<file path="src/rtl/arm_imm_encoder_if.sv">
// Start/done request bus for the rotated-immediate encoder.
// The master issues a value to encode; the slave returns imm8/rot and a valid flag.
interface arm_imm_encoder_if #(
  parameter int unsigned N     = 32,
  parameter int unsigned ROT_W = 4
);
  logic             start;
  logic [N-1:0]     value;
  logic             busy;
  logic             done;
  logic             valid;
  logic [ROT_W-1:0] rot;
  logic [7:0]       imm8;

  modport master (output start, value, input busy, done, valid, rot, imm8);
  modport slave  (input start, value, output busy, done, valid, rot, imm8);
endinterface

</file>
<file path="src/rtl/arm_imm_encoder.sv">
// Iterative ARMv4 rotated-immediate encoder: tests one even rotation per clock
// and returns the smallest rot with value == ROR(imm8, 2*rot).
module arm_imm_encoder #(
  parameter int unsigned N     = 32,
  parameter int unsigned ROT_W = 4
) (
  input  logic                clk,
  input  logic                reset,
  arm_imm_encoder_if.slave    bus
);

  localparam int unsigned SH_W = ROT_W + 1;

  typedef enum logic [1:0] {IDLE, SEARCH, DONE} state_t;

  state_t           state, state_n;
  logic [ROT_W-1:0] cnt, cnt_n;
  logic [N-1:0]     value_q, value_q_n;
  logic             busy_q, busy_n;
  logic             done_q, done_n;
  logic             valid_q, valid_n;
  logic [ROT_W-1:0] rot_q, rot_n;
  logic [7:0]       imm8_q, imm8_n;

  logic [SH_W-1:0]  sh_c;
  logic [2*N-1:0]   dbl_c;
  logic [N-1:0]     cand_c;
  logic             hit_c;

  // Candidate for the current count: left-rotate by 2*cnt via a doubled word.
  always_comb begin
    sh_c   = {cnt, 1'b0};
    dbl_c  = {value_q, value_q} << sh_c;
    cand_c = dbl_c[2*N-1:N];
    hit_c  = (cand_c[N-1:8] == '0);
  end

  always_ff @(posedge clk or posedge reset) begin
    if (reset) begin
      state   <= IDLE;
      cnt     <= '0;
      value_q <= '0;
      busy_q  <= 1'b0;
      done_q  <= 1'b0;
      valid_q <= 1'b0;
      rot_q   <= '0;
      imm8_q  <= '0;
    end else begin
      state   <= state_n;
      cnt     <= cnt_n;
      value_q <= value_q_n;
      busy_q  <= busy_n;
      done_q  <= done_n;
      valid_q <= valid_n;
      rot_q   <= rot_n;
      imm8_q  <= imm8_n;
    end
  end

  // Next state; result fields hold unless a search completes.
  always_comb begin
    state_n   = state;
    cnt_n     = cnt;
    value_q_n = value_q;
    busy_n    = busy_q;
    done_n    = 1'b0;
    valid_n   = valid_q;
    rot_n     = rot_q;
    imm8_n    = imm8_q;
    case (state)
      IDLE: begin
        if (bus.start) begin
          value_q_n = bus.value;
          cnt_n     = '0;
          busy_n    = 1'b1;
          state_n   = SEARCH;
        end
      end
      SEARCH: begin
        if (hit_c) begin
          rot_n   = cnt;
          imm8_n  = cand_c[7:0];
          valid_n = 1'b1;
          busy_n  = 1'b0;
          state_n = DONE;
        end else if (&cnt) begin
          rot_n   = '0;
          imm8_n  = '0;
          valid_n = 1'b0;
          busy_n  = 1'b0;
          state_n = DONE;
        end else begin
          cnt_n = cnt + ROT_W'(1);
        end
      end
      DONE: begin
        done_n  = 1'b1;
        state_n = IDLE;
      end
      default: state_n = IDLE;
    endcase
  end

  assign bus.busy  = busy_q;
  assign bus.done  = done_q;
  assign bus.valid = valid_q;
  assign bus.rot   = rot_q;
  assign bus.imm8  = imm8_q;

endmodule

</file>
<file path="src/flat_wrapper.sv">
// flat-port wrapper written by rule: the top's interface ports become plain ports
module arm_imm_encoder_flat 
#(
  parameter int unsigned N     = 32,
  parameter int unsigned ROT_W = 4
)
  (clk, reset, bus_start, bus_value, bus_busy, bus_done, bus_valid, bus_rot, bus_imm8);
  arm_imm_encoder_if #(.N(N), .ROT_W(ROT_W)) bus_i ();
  input  logic clk;
  input  logic reset;
  input wire logic [$bits(bus_i.start)-1:0] bus_start;
  input wire logic [$bits(bus_i.value)-1:0] bus_value;
  output wire logic [$bits(bus_i.busy)-1:0] bus_busy;
  output wire logic [$bits(bus_i.done)-1:0] bus_done;
  output wire logic [$bits(bus_i.valid)-1:0] bus_valid;
  output wire logic [$bits(bus_i.rot)-1:0] bus_rot;
  output wire logic [$bits(bus_i.imm8)-1:0] bus_imm8;
  assign bus_i.start = bus_start;
  assign bus_i.value = bus_value;
  assign bus_busy = bus_i.busy;
  assign bus_done = bus_i.done;
  assign bus_valid = bus_i.valid;
  assign bus_rot = bus_i.rot;
  assign bus_imm8 = bus_i.imm8;
  arm_imm_encoder #(.N(N), .ROT_W(ROT_W)) u_core (.clk(clk), .reset(reset), .bus(bus_i));
endmodule
</file>
<file path="config.mk">
export PLATFORM = asap7
export DESIGN_NAME = arm_imm_encoder_flat
export DESIGN_NICKNAME = d
export VERILOG_FILES = /design/src/rtl/arm_imm_encoder_if.sv /design/src/rtl/arm_imm_encoder.sv /design/src/flat_wrapper.sv
export SDC_FILE = /design/constraint.sdc
export NUM_CORES = 1
export LEC_CHECK = 0
export BUFFER_PORTS_ARGS = -buffer_cell BUFx2_ASAP7_75t_R
export CAP_MARGIN = 20
export CORE_MARGIN = 2
export CORE_UTILIZATION = 30
export CORNER = WC
export DETAILED_ROUTE_END_ITERATION = 6
export GPL_TIMING_DRIVEN = 1
export PLACE_DENSITY_LB_ADDON = 0.05
export SLEW_MARGIN = 20
export SYNTH_ARGS = -nofsm -noshare
export SYNTH_HDL_FRONTEND = slang
export SYNTH_SLANG_ARGS = --single-unit
</file>
<file path="constraint.sdc">
# times in ps, capacitances in fF
create_clock -name clk -period 1270 [get_ports clk]
set_input_delay 190.5 -clock clk [delete_from_list [all_inputs] [get_ports clk]]
set_output_delay 190.5 -clock clk [all_outputs]
set_load 2 [all_outputs]
</file>
==> results.yml, run 1 <==
detailed_routing:
  drt-total-wl_um: 1590
  detail-route-antenna-nets: 0
  vias: 4738
  drc: 0
  dr.first_iter.drc_count: 124
  avgViaCountPerCell: 7.07
  dr.pass1.iters: 4
  wl_per_cell_um: 2.37
floorplanning:
  io_pins: 50
  initial_core_util_pct: 31.0
  dieArea_um2: 329
  core_um2: 193
  rows: 51
  die_width_um: 18.1
  die_y_um: 18.1
sta:
  post-route-period-util_pct: 65.7
  slew_viol_final: 0
  timing_hold_violations_final: 0
  relSlewSlack_pct: 17.2
  post-route-min-period_ps: 834
  rsz0062_at_grt: "false"
  tns_ps: 0
  final-setup-viol-count: 0
  finalClockSkew_ps: 6.18
  worstMarginPinSlew_ps: 265
  max_clock_freq_ghz: 1.20
setup_path:
  cp_common_cell: "OA211x2"
  cp_max_fo: 44
  worst_setup_path_end_kind: "flop"
  cp_cell_sequence: "BUFx2, INVx2, OA211x2, OR4x1, AO221x1, OR5x1, AO21x2, NAND2x1, OA211x2"
  worst_setup_path_start_kind: "flop"
  regToRegSetupSlack_ps: 436
  crit_type: "reg2reg"
  worstPathRequired_ps: 1342
  cpMaxStageDelayCell: "INVx2"
  arrival_ps: 906
  slowest_delay_ps: 134
synth:
  syn_inst: 487
  synthTopCellsByArea: "DFFASRHQNx1 34%, OA21x2 10%, OA211x2 10%"
  avgSynthCellArea_um2: 0.123
  yosysUniqueCellTypes: 31
  yosys_warnings: 1
  syn_area_um2: 59.9
  ys_seq_elements: 53
  synth_top_cell_by_area: "DFFASRHQNx1"
  yosysSeqAreaShare_pct: 33.6
  netlist.area_leader.share_pct: 33.6
run_status:
  status: "complete, no violations"
global_routing:
  overflow: 0
  grt_pass1_wl_um: 2390
  grt_pass1_vias: 4191
  grt_usage_pct: 5.80
  grt_max_degree: 103
finish:
  area_delta_synth_final_pct: 12.3
  antennaDiodeCount: 0
  fin_nets: 602
  drive_gt1_share_pct: 44.0
cts:
  clk_latency_ps: 90
  cts_tree: "done"
  cts-resized-gates: 0
  clk_pin_slew_ps: 51
  cts_hold_buf: 0
  root_buffer: "BUFx4"
  cts_post_setup_buffers_inserted: 0
  htree_levels: 2
  cts_made_buffers: 5
  clock-sinks: 53
  clock_path_buffers: 2
power_and_ir_drop:
  total_power_w: 0.000310
  vdd_drop_max_v: 0.000961
  power_per_cell_area_nw_per_um2: 4620
  p_leak_nw: 661
min_path:
  hp-class: "reg2reg"
place:
  dp.final_hpwl_um: 1190
  gp_congestion: 0.546
  io_buffer_count: 49
job:
  cap_violations: 0
-- metal layers --
| metal | up-vias | wire length (um) | part of all wire (%) | global-route usage [%] |
|---|---|---|---|---|
| M4 | 33 | 80 | 5.0 | 1.46 |
| M7 | - | 0 | 0 | 0 |
| M5 | 0 | 49 | 3.1 | 1.53 |
| M3 | 193 | 744 | 47 | 11.0 |
| M1 | 1818 | - | - | - |
| M2 | 2694 | 714 | 45 | 14.3 |
| M6 | 0 | 0 | 0 | 0 |
-- final cells by class --
cell class	count	area (um^2)
clock inverter	3	0.321
clock buffer	5	0.510
multi-input combinational	346	34.4
tie	53	2.32
tap	102	2.97
inverter	50	2.23
sequential	53	20.1
fill	1023	126
timing repair buffer	58	4.39
-- worst max-delay path, delay by kind of cell, from the launching register on --
| family | cells | cell delay [ps] |
|---|---|---|
| compound gates | 4 | 273 |
| buf+inv | 2 | 248 |
| flops | 1 | 90 |
| simple gates | 3 | 189 |
-- state kept, by name, indices dropped and copies added (netlist names) --
register / cells
u_core.bus.busy: 1
u_core.cnt: 4
u_core.bus.rot: 4
u_core.bus.valid: 1
u_core.value_q: 32
u_core.bus.imm8: 8
u_core.state: 2
u_core.bus.done: 1
-- cells in the mapped netlist --
cell / number
OA21x2: 61
DFFASRHQNx1: 53
OA211x2: 52
AO21x1: 49
INVx1: 48
NAND2x1: 39
OR2x2: 36
BUFx2: 29
AND2x2: 23
AND3x1: 23
OR3x1: 15
OR4x1: 13
AOI21x1: 5
BUFx3: 5
AOI22x1: 4
NOR2x1: 4
OA33x2: 4
OAI21x1: 4
OR5x1: 4
OAI22x1: 3
BUFx6f: 2
INVx2: 2
AO211x2: 1
AO21x2: 1
AO221x1: 1
AO22x1: 1
AO31x2: 1
BUFx12f: 1
NAND2x2: 1
NOR2x2: 1
TIEHIx1: 1
-- through the flow --
stage	area, um^2	cells	hold slack [ps]	utilization (%)	setup WS (ps)
2_1_floorplan	62.1	539	80.0	-	658
3_3_place_gp	66.2	660	83.6	34.2	439
3_5_place_dp	66.2	660	83.4	34.2	432
4_1_cts	67.0	668	84.1	34.7	433
5_1_grt	67.2	670	87.5	34.8	394
6_report	67.2	670	83.3	34.8	436
-- cell families (layout without fill, tap and decap cells) --
family,after synthesis,in the layout,synth area share [%]
AND/OR/NAND/NOR,159,159,23.9
other,1,53,0.0731
flip-flops,53,53,33.6
AO/OA/AOI/OAI,187,187,33.5
buffers and inverters,87,116,8.89
-- cells in the final DEF (no fill, tap or decap), types with 2 or more instances in the layout --
cell type and count:
OR2x2 36, BUFx4 5, AND3x1 23, AOI22x1 4
AND2x2 23, TIEHIx1 53, OR5x1 4, DFFASRHQNx1 53
OR3x1 15, AO21x1 49, OA211x2 52, OR4x1 13
BUFx4f 2, INVx6 2, BUFx2 55, OA21x2 61
NOR2x1 4, OAI21x1 4, INVx2 3, INVx1 47
NAND2x1 39, OA33x2 4, AOI21x1 5, OAI22x1 3
-- power breakdown --
| part | switching [W] | internal, W | total (W) |
|---|---|---|---|
| combinational | 0.000107 | 0.000112 | 0.000219 |
| clock | 0.0000144 | 0.00000696 | 0.0000214 |
| sequential | 0.0000141 | 0.0000556 | 0.0000698 |
| total | 0.000136 | 0.000174 | 0.000310 |
-- worst paths after layout --
kind                                             startpoint                        endpoint  cells past startpoint
max in group asynchronous                             reset  u_core.value_q[13]$_DFFE_PP0P_                      3
worst min-delay path            u_core.bus.busy$_DFFE_PP0P_     u_core.bus.busy$_DFFE_PP0P_                      1
worst max-delay path              u_core.cnt[0]$_DFFE_PP0P_       u_core.cnt[2]$_DFFE_PP0P_                      9
worst max register to register    u_core.cnt[0]$_DFFE_PP0P_       u_core.cnt[2]$_DFFE_PP0P_                      9
worst min register to register  u_core.bus.busy$_DFFE_PP0P_     u_core.bus.busy$_DFFE_PP0P_                      1
min in group asynchronous                             reset  u_core.value_q[28]$_DFFE_PP0P_                      2
No activity file was read; power rests on OpenSTA's default activity.
==> inputs of run 2 (changes only) <==
==> constraint.sdc (replaced) <==
# times in ps, capacitances in fF
create_clock -name clk -period 780 [get_ports clk]
set_input_delay 117 -clock clk [delete_from_list [all_inputs] [get_ports clk]]
set_output_delay 117 -clock clk [all_outputs]
set_load 2 [all_outputs]
==> run 2 against run 1 <==
Via count increased by 1.5%. Core utilization is 0.14 points higher. Worst hold slack lost 30 ps. Flip-flop and latch count unchanged. Routed wire length decreased by 0.44%. Clock power is 72% higher. Fmax is 22% higher. Setup slack worse by 340 ps. Combinational power is 62% higher. Critical path type unchanged.
==> results.yml, run 2 (synthesis gave the netlist of run 1 again) <==
cts:
  clk_latency_ps: 90
  cts-resized-gates: 0
  htree_levels: 2
  clk_pin_slew_ps: 46
  cts_tree: "done"
  cts_post_setup_buffers_inserted: 0
  cts_hold_buf: 0
  root_buffer: "BUFx4"
  cts_made_buffers: 5
  clock_path_buffers: 2
  clock-sinks: 53
global_routing:
  grt_pass1_wl_um: 2400
  grt_pass1_vias: 4177
  overflow: 0
  grt_max_degree: 53
  grt_usage_pct: 5.82
detailed_routing:
  dr.pass1.iters: 4
  wl_per_cell_um: 2.35
  avgViaCountPerCell: 7.16
  dr.first_iter.drc_count: 86
  drt-total-wl_um: 1580
  wl_m3_um: 740
  vias: 4811
  dr_wl_m4_um: 96
  drc: 0
  detail-route-antenna-nets: 0
  m2Wirelength_um: 702
place:
  gp_congestion: 0.557
  dp.final_hpwl_um: 1220
  io_buffer_count: 49
  dp_slack_ps: 109
finish:
  fin_nets: 604
  regMostFlops: "u_core.value_q"
  multi_input_area_um2: 34.4
  seq_area_um2: 20.1
  antennaDiodeCount: 0
  final_cell_mix: "61 x OA21x2, 54 x BUFx2, 53 x DFFASRHQNx1, 53 x TIEHIx1, 52 x OA211x2"
  largest_register_ffs: 32
  final_common_cell: "OA21x2"
  fillers: 1006
  area_delta_synth_final_pct: 12.8
  drive_gt1_share_pct: 44.2
setup_path:
  ff2ff_path_depth: 9
  setup.worst_path.end: "u_core.cnt[2]$_DFFE_PP0P_"
  worstPathRequired_ps: 846
  r2r-start: "u_core.cnt[1]$_DFFE_PP0P_"
  arrival_ps: 749
  cp_max_fo: 52
  critPathLaunch: "u_core.cnt[1]$_DFFE_PP0P_"
  r2r-end: "u_core.cnt[2]$_DFFE_PP0P_"
  worst_setup_path_start_kind: "flop"
  worst_setup_path_end_kind: "flop"
  crit_type: "reg2reg"
  regToRegSetupSlack_ps: 96
sta:
  setup_ws_ps: 96.1
  post-route-min-period_ps: 684
  tns_ps: 0
  timing_hold_violations_final: 0
  max_clock_freq_ghz: 1.46
  slew_viol_final: 0
  timing.hold.ws_ps: 53.4
  finalClockSkew_ps: 7.68
  relSlewSlack_pct: 37.8
  final-setup-viol-count: 0
  rsz0062_at_grt: "false"
  worstMarginPinSlew_ps: 199
  post-route-period-util_pct: 87.7
floorplanning:
  rows: 51
  die_width_um: 18.1
  io_pins: 50
  core_um2: 193
  die_y_um: 18.1
  dieArea_um2: 329
  initial_core_util_pct: 31.0
power_and_ir_drop:
  vdd_drop_max_v: 0.00194
  p_leak_nw: 666
  swShare_pct: 43.3
  netSwitchingPower_w: 0.000219
  power_per_cell_area_nw_per_um2: 7500
  combPwrFrac_pct: 70.1
  power.internal_w: 0.000286
  p_seq_share_pct: 22.6
  clkPwrFrac_pct: 7.3
min_path:
  min_from: "bus_value[29]"
  hp-class: "in2reg"
run_status:
  status: "complete, no violations"
job:
  cap_violations: 0
## run 2: per-layer routing
metal	global-route usage [%]	vias up	share of wire, %
M7	0	-	0
M6	0	0	0
M5	1.38	0	2.7
M4	1.53	33	6.1
M3	11.2	210	47
M2	14.1	2746	44
M1	-	1822	-
## run 2: power by group through the flow
stage,combinational [W],sequential [W],clock [W]
2_1_floorplan,0.000323,0.000112,0
3_3_place_gp,0.000355,0.000117,0
3_5_place_dp,0.000355,0.000117,0
4_1_cts,0.000355,0.000115,0.0000382
5_1_grt,0.000374,0.000117,0.0000399
6_report,0.000355,0.000115,0.0000369
## run 2: worst min-delay path by stage
| stage | end | slack (ps) | cells after the start |
|---|---|---|---|
| after global placement | u_core.bus.busy$_DFFE_PP0P_ | 84 | 1 |
| after floorplan | u_core.bus.busy$_DFFE_PP0P_ | 80 | 1 |
| after global routing | u_core.value_q[29]$_DFFE_PP0P_ | 46 | 2 |
| after detailed placement | u_core.bus.busy$_DFFE_PP0P_ | 85 | 1 |
| after CTS | u_core.value_q[29]$_DFFE_PP0P_ | 50 | 2 |
| final | u_core.value_q[29]$_DFFE_PP0P_ | 53 | 2 |
## run 2: area by class of cell
class                   instances  share of cell area [%]
repair buffers                 60                    6.78
inverters                      50                    3.30
clock inverters                 2                   0.302
tie cells                      53                    3.43
well taps                     102                    4.41
flip-flops and latches         53                    29.8
clock buffers                   6                    1.06
multi-input cells             346                    51.0
## run 2: critical path, stage by stage (launching register included)
cell,delay [ps]
DFFASRHQNx1,113
BUFx5,81
NAND2x1,39
OA211x2,67
OR4x1,60
OR5x1,74
AO22x1,48
AO21x2,58
NAND2x1,44
OA211x2,49
## run 2: metrics by stage
stage / util (%) / total power (W) / cells / area (um^2)
2_1_floorplan: - / 0.000435 / 539 / 62.1
3_3_place_gp: 34.3 / 0.000472 / 662 / 66.4
3_5_place_dp: 34.3 / 0.000472 / 662 / 66.4
4_1_cts: 34.8 / 0.000509 / 670 / 67.3
5_1_grt: 34.9 / 0.000531 / 672 / 67.5
6_report: 34.9 / 0.000506 / 672 / 67.5
